===== src/rtl/lcd_text_driver.sv =====
// HD44780-compatible 2x16 text driver over the 4-bit write-only bus.
// Runs the power-up init sequence once, then refreshes both lines continuously from a per-frame snapshot.
module lcd_text_driver #(
   parameter int unsigned PWRUP_CYC     = 2_000_000,
   parameter int unsigned INIT_WAIT_CYC = 500_000,
   parameter int unsigned SETUP_CYC     = 5,
   parameter int unsigned E_CYC         = 25,
   parameter int unsigned CMD_CYC       = 5_000,
   parameter int unsigned CLEAR_CYC     = 200_000
) (
   input  logic         clk,
   input  logic         reset,
   input  logic [127:0] row_A,
   input  logic [127:0] row_B,
   output logic         ready,
   output logic         frame_done,
   output logic         LCD_E,
   output logic         LCD_RS,
   output logic         LCD_RW,
   output logic [3:0]   LCD_D
);

   typedef enum logic [2:0] {
      T_PWRUP, T_INIT, T_CFG, T_L1_ADDR, T_L1_CHR, T_L2_ADDR, T_L2_CHR
   } top_t;

   typedef enum logic [2:0] {
      N_IDLE, N_SETUP, N_PULSE, N_HOLD, N_WAIT
   } nib_t;

   top_t          top_st, top_nxt;
   nib_t          nib_st, nib_nxt;
   logic [31:0]   cnt, cnt_nxt;
   logic [1:0]    step, step_nxt;
   logic [3:0]    idx, idx_nxt;
   logic          lo_q, lo_nxt;
   logic          is_byte_q, is_byte_nxt;
   logic          ready_nxt, fd_nxt, e_nxt, rs_nxt;
   logic [3:0]    d_nxt;
   logic          load, done, snap_en;

   logic [7:0]    req_byte;
   logic          req_rs, req_is_byte;
   logic [31:0]   req_gap;

   logic [7:0]    byte_q;
   logic [31:0]   gap_q;
   logic [127:0]  snap_a, snap_b;

   // Character i of a line; char 0 sits in the top byte.
   function automatic logic [7:0] char_at(input logic [127:0] line, input logic [3:0] i);
      logic [6:0] lsb;
      lsb = {~i, 3'b000};
      return line[lsb +: 8];
   endfunction

   assign LCD_RW = 1'b0;

   // Transfer requested by the current top-level state
   always_comb begin
      req_byte    = 8'h00;
      req_rs      = 1'b0;
      req_is_byte = 1'b1;
      case (top_st)
         T_INIT: begin
            req_is_byte = 1'b0;
            req_byte    = (step == 2'd3) ? 8'h20 : 8'h30;
         end
         T_CFG: begin
            case (step)
               2'd0:    req_byte = 8'h28;
               2'd1:    req_byte = 8'h0C;
               2'd2:    req_byte = 8'h06;
               default: req_byte = 8'h01;
            endcase
         end
         T_L1_ADDR: req_byte = 8'h80;
         T_L1_CHR: begin
            req_byte = char_at(snap_a, idx);
            req_rs   = 1'b1;
         end
         T_L2_ADDR: req_byte = 8'hC0;
         T_L2_CHR: begin
            req_byte = char_at(snap_b, idx);
            req_rs   = 1'b1;
         end
         default: req_byte = 8'h00;
      endcase
      if (!req_is_byte)
         req_gap = (step == 2'd0) ? INIT_WAIT_CYC : CMD_CYC;
      else
         req_gap = (req_byte == 8'h01) ? CLEAR_CYC : CMD_CYC;
   end

   // Nibble engine and top sequencer next-state
   always_comb begin
      nib_nxt     = nib_st;
      top_nxt     = top_st;
      cnt_nxt     = cnt;
      step_nxt    = step;
      idx_nxt     = idx;
      lo_nxt      = lo_q;
      is_byte_nxt = is_byte_q;
      ready_nxt   = ready;
      fd_nxt      = 1'b0;
      rs_nxt      = LCD_RS;
      d_nxt       = LCD_D;
      load        = 1'b0;
      done        = 1'b0;

      case (nib_st)
         N_IDLE: begin
            if (top_st != T_PWRUP) begin
               load        = 1'b1;
               nib_nxt     = N_SETUP;
               cnt_nxt     = SETUP_CYC - 1;
               lo_nxt      = 1'b0;
               is_byte_nxt = req_is_byte;
               rs_nxt      = req_rs;
               d_nxt       = req_byte[7:4];
            end
         end
         N_SETUP: begin
            if (cnt == '0) begin
               nib_nxt = N_PULSE;
               cnt_nxt = E_CYC - 1;
            end else cnt_nxt = cnt - 32'd1;
         end
         N_PULSE: begin
            if (cnt == '0) begin
               nib_nxt = N_HOLD;
               cnt_nxt = SETUP_CYC - 1;
            end else cnt_nxt = cnt - 32'd1;
         end
         N_HOLD: begin
            if (cnt == '0) begin
               // High nibble of a byte has no gap: straight into the low nibble's setup.
               if (is_byte_q && !lo_q) begin
                  nib_nxt = N_SETUP;
                  cnt_nxt = SETUP_CYC - 1;
                  lo_nxt  = 1'b1;
                  d_nxt   = byte_q[3:0];
               end else begin
                  nib_nxt = N_WAIT;
                  cnt_nxt = gap_q - 32'd1;
               end
            end else cnt_nxt = cnt - 32'd1;
         end
         N_WAIT: begin
            if (cnt == '0) begin
               nib_nxt = N_IDLE;
               done    = 1'b1;
            end else cnt_nxt = cnt - 32'd1;
         end
         default: nib_nxt = N_IDLE;
      endcase

      case (top_st)
         T_PWRUP: begin
            if (cnt == PWRUP_CYC - 1) begin
               top_nxt = T_INIT;
               cnt_nxt = '0;
            end else cnt_nxt = cnt + 32'd1;
         end
         T_INIT: begin
            if (done) begin
               step_nxt = step + 2'd1;
               if (step == 2'd3) top_nxt = T_CFG;
            end
         end
         T_CFG: begin
            if (done) begin
               step_nxt = step + 2'd1;
               if (step == 2'd3) begin
                  top_nxt   = T_L1_ADDR;
                  ready_nxt = 1'b1;
               end
            end
         end
         T_L1_ADDR: if (done) top_nxt = T_L1_CHR;
         T_L1_CHR: begin
            if (done) begin
               idx_nxt = idx + 4'd1;
               if (idx == 4'd15) top_nxt = T_L2_ADDR;
            end
         end
         T_L2_ADDR: if (done) top_nxt = T_L2_CHR;
         T_L2_CHR: begin
            if (done) begin
               idx_nxt = idx + 4'd1;
               if (idx == 4'd15) begin
                  top_nxt = T_L1_ADDR;
                  fd_nxt  = 1'b1;
               end
            end
         end
         default: top_nxt = T_PWRUP;
      endcase

      e_nxt   = (nib_nxt == N_PULSE);
      snap_en = (top_nxt == T_L1_ADDR) && (top_st != T_L1_ADDR);
   end

   // Control and pin registers
   always_ff @(posedge clk) begin
      if (reset) begin
         top_st     <= T_PWRUP;
         nib_st     <= N_IDLE;
         cnt        <= '0;
         step       <= '0;
         idx        <= '0;
         lo_q       <= 1'b0;
         is_byte_q  <= 1'b0;
         ready      <= 1'b0;
         frame_done <= 1'b0;
         LCD_E      <= 1'b0;
         LCD_RS     <= 1'b0;
         LCD_D      <= '0;
      end else begin
         top_st     <= top_nxt;
         nib_st     <= nib_nxt;
         cnt        <= cnt_nxt;
         step       <= step_nxt;
         idx        <= idx_nxt;
         lo_q       <= lo_nxt;
         is_byte_q  <= is_byte_nxt;
         ready      <= ready_nxt;
         frame_done <= fd_nxt;
         LCD_E      <= e_nxt;
         LCD_RS     <= rs_nxt;
         LCD_D      <= d_nxt;
      end
   end

   // Datapath registers: only meaningful once loaded, so no reset
   always_ff @(posedge clk) begin
      if (load) begin
         byte_q <= req_byte;
         gap_q  <= req_gap;
      end
      if (snap_en) begin
         snap_a <= row_A;
         snap_b <= row_B;
      end
   end

endmodule


===== config.mk =====
export PLATFORM = ihp-sg13g2
export DESIGN_NAME = lcd_text_driver
export DESIGN_NICKNAME = d
export VERILOG_FILES = /design/src/rtl/lcd_text_driver.sv
export SDC_FILE = /design/constraint.sdc
export NUM_CORES = 1
export LEC_CHECK = 0
export ABC_CLOCK_PERIOD_IN_PS = 1800
export BUFFER_PORTS_ARGS = -buffer_cell sg13g2_buf_1
export CORE_MARGIN = 24
export CORE_UTILIZATION = 52
export DETAILED_ROUTE_END_ITERATION = 10
export GPL_ROUTABILITY_DRIVEN = 0
export PLACE_DENSITY = 0.78
export SYNTH_ARGS = -nofsm -noshare
export SYNTH_HDL_FRONTEND = slang
export SYNTH_SLANG_ARGS = --single-unit

===== constraint.sdc =====
create_clock -name clk -period 1.8 [get_ports clk]
set_input_delay 0.18 -clock clk [delete_from_list [all_inputs] [get_ports clk]]
set_output_delay 0.18 -clock clk [all_outputs]
set_load 0.02 [all_outputs]

* Word level (Yosys, flattened, before mapping) *
Index checks and enable logic that the tools add are counted.
W data, S select, Z words.

operators by class
  add/subtract/negate cells = 5
  equality and inequality tests = 24
  shift-type cells = 2
  multiplexer cells = 49
  bitwise operators = 3
  reductions and logical operators = 19

operators with widths
  kind                     number
  $mux W32                 8
  $shiftx A128 B8 Y8       2
  $pmux W32 S5             1
  $sub A32 B1 Y32 const B  2
  $mux W3                  17
  $pmux W8 S6              1
  $mux W19                 2
  $add A32 B1 Y32 const B  1
  $eq A32 B21 Y1 const B   1
  $logic_not A32 Y1        1
  $pmux W3 S7              1
  $eq A3 B2 Y1 const B     6
  $mux W18                 1
  $pmux W6 S3              1
  $pmux W3 S5              1
  $eq A3 B3 Y1 const B     4
  $mux W4                  3
  $mux W1                  10
  $eq A8 B1 Y1 const B     1
  $pmux W4 S2              1
  $eq A3 B1 Y1 const B     2
  $logic_not A3 Y1         2
  $ne A2 B2 Y1 const B     3
  $ne A3 B3 Y1 const B     2
  21 further kinds         28

storage, ports and cells
  register bits after elaboration = 346
  bits of input ports = 258
  output and inout port bits = 9
  logic and storage cells = 118

* Logic depth before layout (Yosys ltp) *
Gate-level depths: netlist of the first run.

  depth after elaboration = 7
  depth in mapped cells = 14
  mapped depth without buffers = 7

* Least setup slack after synthesis of the first run *
Ideal clock, no wire load.

  path kind = register to register
  from = reg cnt[0]
  to = reg snap_a[25]
  setup time = 122 ps
  data arrival time = 1761 ps
  required time = 1678 ps
  path slack = -83 ps
  stages on the path, launching flop included = 15
  buffers on the path = 7
  period minus slack after synthesis = 1883 ps
  cells stage by stage = dfrbpq_1 buf_8 or4_1 nor4_2 buf_8 nand4_1 buf_4 nor2_2 buf_8 nand4_1 a21oi_2 buf_8 buf_16 buf_16 mux2_1

between the ends
  longest elaborated chain between the ends = 7
  elaborated cells on any way between the ends = 14
  classes of those cells = 2 x eq/ne; 10 x mux; 2 x reduce/logical

ends and longest elaborated chain
  what                             RTL line  RTL
  start, declared                  33        logic [31:0] cnt, cnt_nxt;
  start signal, assigned           222       cnt <= cnt_nxt;
  $logic_not A32 Y1                150       if (cnt == '0) begin
  $mux W1                          150
  $mux W1                          111       case (nib_st)
  $mux W3 (tied with other cells)  189       if (done) begin
  $pmux W3 S7 (*)                  158       case (top_st)
  $eq A3 B2 Y1 (*)                 201       snap_en = (top_nxt == T_L1_ADDR) && (top_st != T_L1_ADDR);
  $logic_and A1 B1 Y1 (*)          201
  end signal, assigned             242       snap_a <= row_A;
  end, declared                    48        logic [127:0] snap_a, snap_b;

Every way passes the cells marked *; elsewhere a longest branch is shown, timed or not.
A chain may end at the register's enable or synchronous reset.

* Worst setup path in the final report of the first run *
  from = reg cnt[0]
  to = reg top_st[1]

between the ends
  longest elaborated chain between the ends = 5
  elaborated cells on any way between the ends = 12
  classes of those cells = 1 x eq/ne; 10 x mux; 1 x reduce/logical

ends and longest elaborated chain
  what                             RTL line  RTL
  $logic_not A32 Y1                150
  $mux W1                          150
  $mux W1                          111
  $mux W3 (tied with other cells)  189
  $pmux W3 S7 (*)                  158
  end signal, assigned             220       top_st <= top_nxt;
  end, declared                    31        top_t top_st, top_nxt;

Marks and branches as above.

==> results of run 1 <==
[worst reg2reg max path: cells and delay by family (launching register included)]
family	cells	stage delay, ns
flops	1	0.18
simple gates	5	0.69
buf+inv	11	0.93
compound gates	1	0.06
[metal layers]
metal	up-vias	part of all wire (%)	GRT usage, %
Metal1	6648	-	-
Metal2	6118	54	26.7
Metal3	456	42	16.0
Metal4	4	4.5	0.508
Metal5	-	0.021	0
[per-stage QoR]
stage / worst slack, ns / setup TNS (ns)
2_1_floorplan: -0.0613 / -11.76
3_3_place_gp: -0.0962 / -13.24
3_5_place_dp: -0.193 / -33.62
4_1_cts: -0.0521 / -4.82
5_1_grt: -0.271 / -52.12
6_report: -0.193 / -28.47
[cells by family after synthesis]
group | Yosys count | share of synthesized area, %
compound gates | 214 | 7.22
xor+xnor | 24 | 1.12
buf+inv | 189 | 8.22
flops | 319 | 50.4
mux | 329 | 22.7
other cells | 2 | 0.0468
simple gates | 343 | 10.3
[power by group]
| part | switching (mW) | internal, mW |
|---|---|---|
| clock network | 2.04 | 3.59 |
| registers | 0.181 | 10.2 |
| logic | 0.681 | 0.626 |
[Yosys cell counts (5+ instances only)]
master	instances
and4_1	5
a22oi_1	27
buf_8	11
nor2b_1	22
nand2_1	57
dfrbpq_1	319
buf_2	40
xor2_1	12
a221oi_1	32
nand3_1	25
nor4_2	6
nor3_1	35
and2_1	21
and3_1	11
o21ai_1	70
buf_4	13
mux4_1	53
nand4_1	19
a21oi_1	65
buf_1	76
or2_1	12
nor2_1	63
a21o_1	19
nand2b_1	28
xnor2_1	12
or4_1	8
nor4_1	18
inv_1	25
mux2_1	276
buf_16	23
or3_1	8
[cell usage in the layout (no fill, tap or decap), types with 17 or more instances in the layout]
cell / instances
nor3_1: 33
a221oi_1: 32
nand3_1: 25
buf_2: 30
a22oi_1: 27
buf_1: 427
mux4_1: 53
nor2b_1: 19
buf_16: 92
tiehi: 319
a21o_1: 17
and2_1: 19
o21ai_1: 70
nand2_1: 56
nand2b_1: 28
buf_8: 41
dfrbpq_1: 313
mux2_1: 276
a21oi_1: 54
nor2_1: 60
inv_1: 26
nand4_1: 19
[repair_timing]
| action | 4_1_cts | 5_1_grt |
|---|---|---|
| setup buffers | 27 | 16 |
| pin swaps | 9 | 31 |
| setup endpoints to repair | 288 | 303 |
| gates resized for setup | 69 | 100 |
| hold endpoints to repair | 0 | 0 |
| hold buffers | 0 | 0 |
[worst min path at each step]
stage	from	endpoint	slack [ns]	depth (start not counted)
2_1_floorplan	byte_q[3]	byte_q[3]	0.26	2
6_report	row_A[92]	snap_a[92]	0.05	2
3_3_place_gp	byte_q[3]	byte_q[3]	0.27	2
5_1_grt	row_A[28]	snap_a[28]	0.009	2
3_5_place_dp	ready	ready	0.27	2
4_1_cts	row_B[100]	snap_b[100]	0.02	2
[registers in the layout, summed over array words and instances, names as in the netlist]
name        count
frame_done      1
is_byte_q       1
lo_q            1
snap_a        128
LCD_E           1
snap_b        128
nib_st          3
byte_q          4
step            2
ready           1
top_st          3
idx             4
LCD_RS          1
gap_q           5
cnt            32
LCD_D           4
[final cells by class]
type / instances / area [sq um] / area share, %
sequential: 319 / 15600 / 39.3
clock buffer: 49 / 2030 / 5.09
tie: 320 / 2320 / 5.84
clock inverter: 1 / 5.44 / 0.0137
timing repair buffer: 553 / 6660 / 16.7
inverter: 26 / 143 / 0.360
multi-input combinational: 910 / 13000 / 32.6
==> out/metrics.yaml, run 1 <==
status: "finished, violations left"
violations: "negative setup slack"
synth_ff_type: "dfrbpq_1"
initial_core_util_pct: 53.4
rsz0062_at_grt: "true"
wl_per_cell_um: 32.5
setup.worst_path.class: "flip-flop to flip-flop"
endpoint: "top_st[1]"
wl_metal4_mm: 3.18
power.leakage_nw: 1490
placed_area_sq_mm: 0.0356
seq_area_frac_synth_pct: 50.4
whs_ns: 0.0520
slowest_delay_ns: 0.23
rows: 63
wl_metal3_mm: 29.6
path_cells: "or4_1 -> buf_2 -> nor4_2 -> nand4_1 -> buf_2 -> nor2_2 -> nand4_1 -> buf_1 -> buf_1 -> buf_2 -> buf_1 -> buf_1 -> buf_1 -> buf_1 -> buf_1 -> buf_1 -> a21oi_2"
cp.depth: 17
root_buffer: "buf_8"
reg2reg_to: "top_st[1]"
synth_seq_cells: 319
grt_pass1_vias: 13700
io_buffers: 265
drv_fanout: 0
relSlewSlack_pct: 80.2
final_antenna_net_count: 0
synth_area_leaders: "dfrbpq_1 (50%), mux2_1 (16%), mux4_1 (6.5%)"
worst_r2r_path_depth: 17
fin_ws_ns: -0.193
layout-drive-gt1-share_pct: 10.2
slowest_stage: "or4_1"
hpwl_mm: 55.0
io_pins: 267
areaGrowthSynthToFinish_pct: 28.3
arrival_ns: 2.17
die_w_um: 292
wl_metal2_mm: 38.0
yosysWarnings: 1
synth_largest_area_cell: "dfrbpq_1"
avgViaCountPerCell: 6.07
fin_skew_ns: 0.0145
clock_latency_ns: 0.32
vdd_drop_max_mv: 6.66
syn_area_sq_mm: 0.0310
cp_max_fo: 4
clkTransAtPathRegs_ns: 0.03
reg2reg_slack_ns: -0.19
fin_nets: 2437
cp_top_family: "buffers and inverters"
placed_cells: 2090
drt_iter0_drc: 743
die_area_sq_mm: 0.0854
syn_avg_cell_area_sq_um: 21.8
worstSetupEndpointType: "flip-flop"
r2r-start: "cnt[0]"
cts_buffer_depth: 3
diodes: 0
worst_slew_pin_slew_ns: 0.498
drv_cap: 0
htree_num_levels: 3
nWellTaps: 0
netlist_instances: 1420
drcViolationCount: 0
yosys.area.top_type_share_pct: 50.4
n_fill_cell: 2444
grt_pass1_wl_mm: 103
critPathLaunchType: "flip-flop"
hold_viol: 0
vias: 13200
final_cell_count_no_fill: 2178
routed_wl_mm: 70.8
max_freq_ghz: 0.502
cp_common_cell: "buf_1"
clock_sinks: 319
numCtsBuffers: 49
overflow: 0
fin_area_sq_mm: 0.0398
report.final.setup_viol: 263
final_util_pct: 68.5
cp-startpoint: "cnt[0]"
antenna_found_initial: 0
cts_tree: "built"
grt_start_max_net_pins: 9
slew_violations: 0
grtUsageTotal_pct: 10.5
holdCritPathClass: "input pin to flip-flop"
cp.buffers_inverters: 11
core-area_sq_mm: 0.0581
dr.pass1.iters: 5
total_power_mw: 17.3
powerDensity_mw_per_mm2: 434
yosysUniqueCellTypes: 38
crit_required_ns: 1.98
timing.final.crit_share_pct: 111
fin_crit_ns: 1.99
die_h_um: 292
Note: power is estimated with default switching activity, not from simulation.
==> inputs of run 2 (changes only) <==
--- a/config.mk
+++ b/config.mk
@@ -11,6 +11,7 @@
 export CORE_UTILIZATION = 52
 export DETAILED_ROUTE_END_ITERATION = 10
 export GPL_ROUTABILITY_DRIVEN = 0
+export MAX_ROUTING_LAYER = Metal4
 export PLACE_DENSITY = 0.78
 export SYNTH_ARGS = -nofsm -noshare
 export SYNTH_HDL_FRONTEND = slang
==> out/metrics.yaml, run 2 (synthesis results as in run 1) <==
cp_max_fo: 7  # was 4
setup.worst_path.class: "flip-flop to flip-flop"  # unchanged
initial_core_util_pct: 53.4  # unchanged
r2r-start: "cnt[0]"  # unchanged
rsz0062_at_grt: "true"  # unchanged
areaGrowthSynthToFinish_pct: 27.5  # was 28.3%
final_cell_mix: "buf_1 (425), tiehi (319), dfrbpq_1 (311)"  # was buf_1 (427), tiehi (319), dfrbpq_1 (313)
wl_per_cell_um: 32.4  # was 32.5 um
cts_buffer_depth: 3  # unchanged
power.leakage_nw: 1490  # about the same
fin_skew_ns: 0.0109  # was 0.0145 ns
vdd_drop_max_mv: 6.83  # was 6.66 mV
slowest_stage: "or4_1"  # unchanged
critPathLaunchType: "flip-flop"  # unchanged
clkTransAtPathRegs_ns: 0.03  # about the same
powerDensity_mw_per_mm2: 437  # was 434 mW/mm^2
grtUsageTotal_pct: 14.5  # was 10.5%
hold_viol: 0  # unchanged
path_cells: "or4_1 -> buf_2 -> nor4_2 -> nand4_1 -> buf_2 -> nor2_2 -> nand4_1 -> a21oi_2 -> buf_8 -> buf_1 -> buf_8 -> mux2_1"  # was or4_1 -> buf_2 -> nor4_2 -> nand4_1 -> buf_2 -> nor2_2 -> nand4_1 -> buf_1 -> buf_1 -> buf_2 -> buf_1 -> buf_1 -> buf_1 -> buf_1 -> buf_1 -> buf_1 -> a21oi_2
ff_latch_area_sq_mm: 0.0156  # about the same
drcViolationCount: 0  # unchanged
relSlewSlack_pct: 79.3  # was 80.2%
clock_latency_ns: 0.31  # was 0.32 ns
timing.final.crit_share_pct: 113  # was 111%
drv_fanout: 0  # unchanged
clock_sinks: 319  # unchanged
slew_violations: 0  # unchanged
cts_tree: "built"  # unchanged
reg2reg_slack_ns: -0.23  # was -0.19 ns
die_area_sq_mm: 0.0854  # unchanged
arrival_ns: 2.22  # was 2.17 ns
slowest_delay_ns: 0.23  # about the same
worst_slew_pin_slew_ns: 0.519  # was 0.498 ns
core-area_sq_mm: 0.0581  # unchanged
reg2reg_to: "snap_a[25]"  # was top_st[1]
nWellTaps: 0  # unchanged
dr.pass1.iters: 5  # unchanged
layout-drive-gt1-share_pct: 10.5  # was 10.2%
drt_iter0_drc: 732  # was 743
rows: 63  # unchanged
die_h_um: 292  # unchanged
whs_ns: 0.0575  # was 0.0520 ns
antenna_found_initial: 0  # unchanged
hold_start: "row_A[92]"  # unchanged
min_to: "snap_a[92]"  # unchanged
root_buffer: "buf_8"  # unchanged
die_w_um: 292  # unchanged
drv_cap: 0  # unchanged
diodes: 0  # unchanged
worst_r2r_path_depth: 12  # was 17
report.final.setup_viol: 273  # was 263
grt_start_max_net_pins: 9  # unchanged
vias: 13200  # about the same
violations: "negative setup slack"  # unchanged
io_buffers: 265  # unchanged
n_fill_cell: 2484  # was 2444
overflow: 0  # unchanged
hold_buffers: 0  # unchanged
htree_num_levels: 3  # unchanged
holdCritPathClass: "input pin to flip-flop"  # unchanged
hpwl_mm: 55.0  # unchanged
layout_commonest_cell: "buf_1"  # unchanged
numCtsBuffers: 49  # unchanged
multi_input_area_sq_mm: 0.0130  # about the same
grt_pass1_vias: 13700  # about the same
total_power_mw: 17.3  # about the same
fin_ws_ns: -0.230  # was -0.193 ns
grt_pass1_wl_mm: 103  # about the same
fin_area_sq_mm: 0.0395  # was 0.0398 sq mm
crit_required_ns: 1.99  # was 1.98 ns
fin_nets: 2435  # was 2437
reg.largest.list: "snap_a (128), snap_b (128), cnt (32)"  # unchanged
worstSetupEndpointType: "flip-flop"  # unchanged
status: "finished, violations left"  # unchanged
io_pins: 267  # unchanged
fin_crit_ns: 2.03  # was 1.99 ns
routed_wl_mm: 70.5  # was 70.8 mm
final_util_pct: 68.1  # was 68.5%
max_freq_ghz: 0.492  # was 0.502 GHz
whs_path_depth: 2  # unchanged
final_antenna_net_count: 0  # unchanged
placed_area_sq_mm: 0.0356  # unchanged
avgViaCountPerCell: 6.05  # was 6.07
-- run 2: how the worst max path moves through the flow --
stage	start	end	slack, ns	depth (start not counted)
final	cnt[0]	snap_a[25]	-0.23	12
after CTS	cnt[0]	snap_a[126]	-0.05	12
after detailed placement	cnt[30]	snap_b[74]	-0.19	11
after global routing	cnt[3]	snap_a[25]	-0.30	12
after floorplan	cnt[0]	snap_a[25]	-0.06	14
after global placement	cnt[0]	snap_a[56]	-0.1	10
-- run 2: stage by stage --
| stage | setup WS, ns | cells | TNS (ns) |
|---|---|---|---|
| 2_1_floorplan | -0.0613 | 1738 | -11.76 |
| 3_3_place_gp | -0.0962 | 2090 | -13.24 |
| 3_5_place_dp | -0.193 | 2090 | -33.62 |
| 4_1_cts | -0.0521 | 2165 | -4.82 |
| 5_1_grt | -0.297 | 2176 | -65.50 |
| 6_report | -0.230 | 2176 | -46.26 |
-- run 2: area by class of cell --
| class | instances | area share [%] |
|---|---|---|
| repair buffers | 551 | 16.2 |
| clock buffers | 49 | 5.13 |
| flip-flops and latches | 319 | 39.6 |
| clock inverters | 1 | 0.0138 |
| multi-input cells | 910 | 32.9 |
| inverters | 26 | 0.362 |
| tie cells | 320 | 5.87 |
-- run 2: where the power goes --
part           switching [mW]  internal, mW
Combinational           0.682         0.638
Sequential              0.183          10.2
Clock                    2.03          3.59
Total                    2.90          14.4
-- run 2: what timing repair did --
action,in CTS,in global routing
gates resized for setup,69,95
setup endpoints to repair,288,302
setup buffers,27,16
pin swaps,9,38
gates cloned,0,0
-- run 2: layer usage --
metal / GRT usage, % / routed length (um) / up-vias
Metal4: 0.564 / 3230 / 0
Metal2: 26.6 / 37600 / 6044
Metal5: - / 0 / -
Metal1: - / - / 6653
Metal3: 16.0 / 29700 / 464
-- run 2: critical path: cells and delay by family, from the launching register on --
kind            cells  cell delay, ns
flops               1            0.19
buf+inv             5            0.60
simple gates        5            0.78
compound gates      1            0.19
mux                 1            0.17
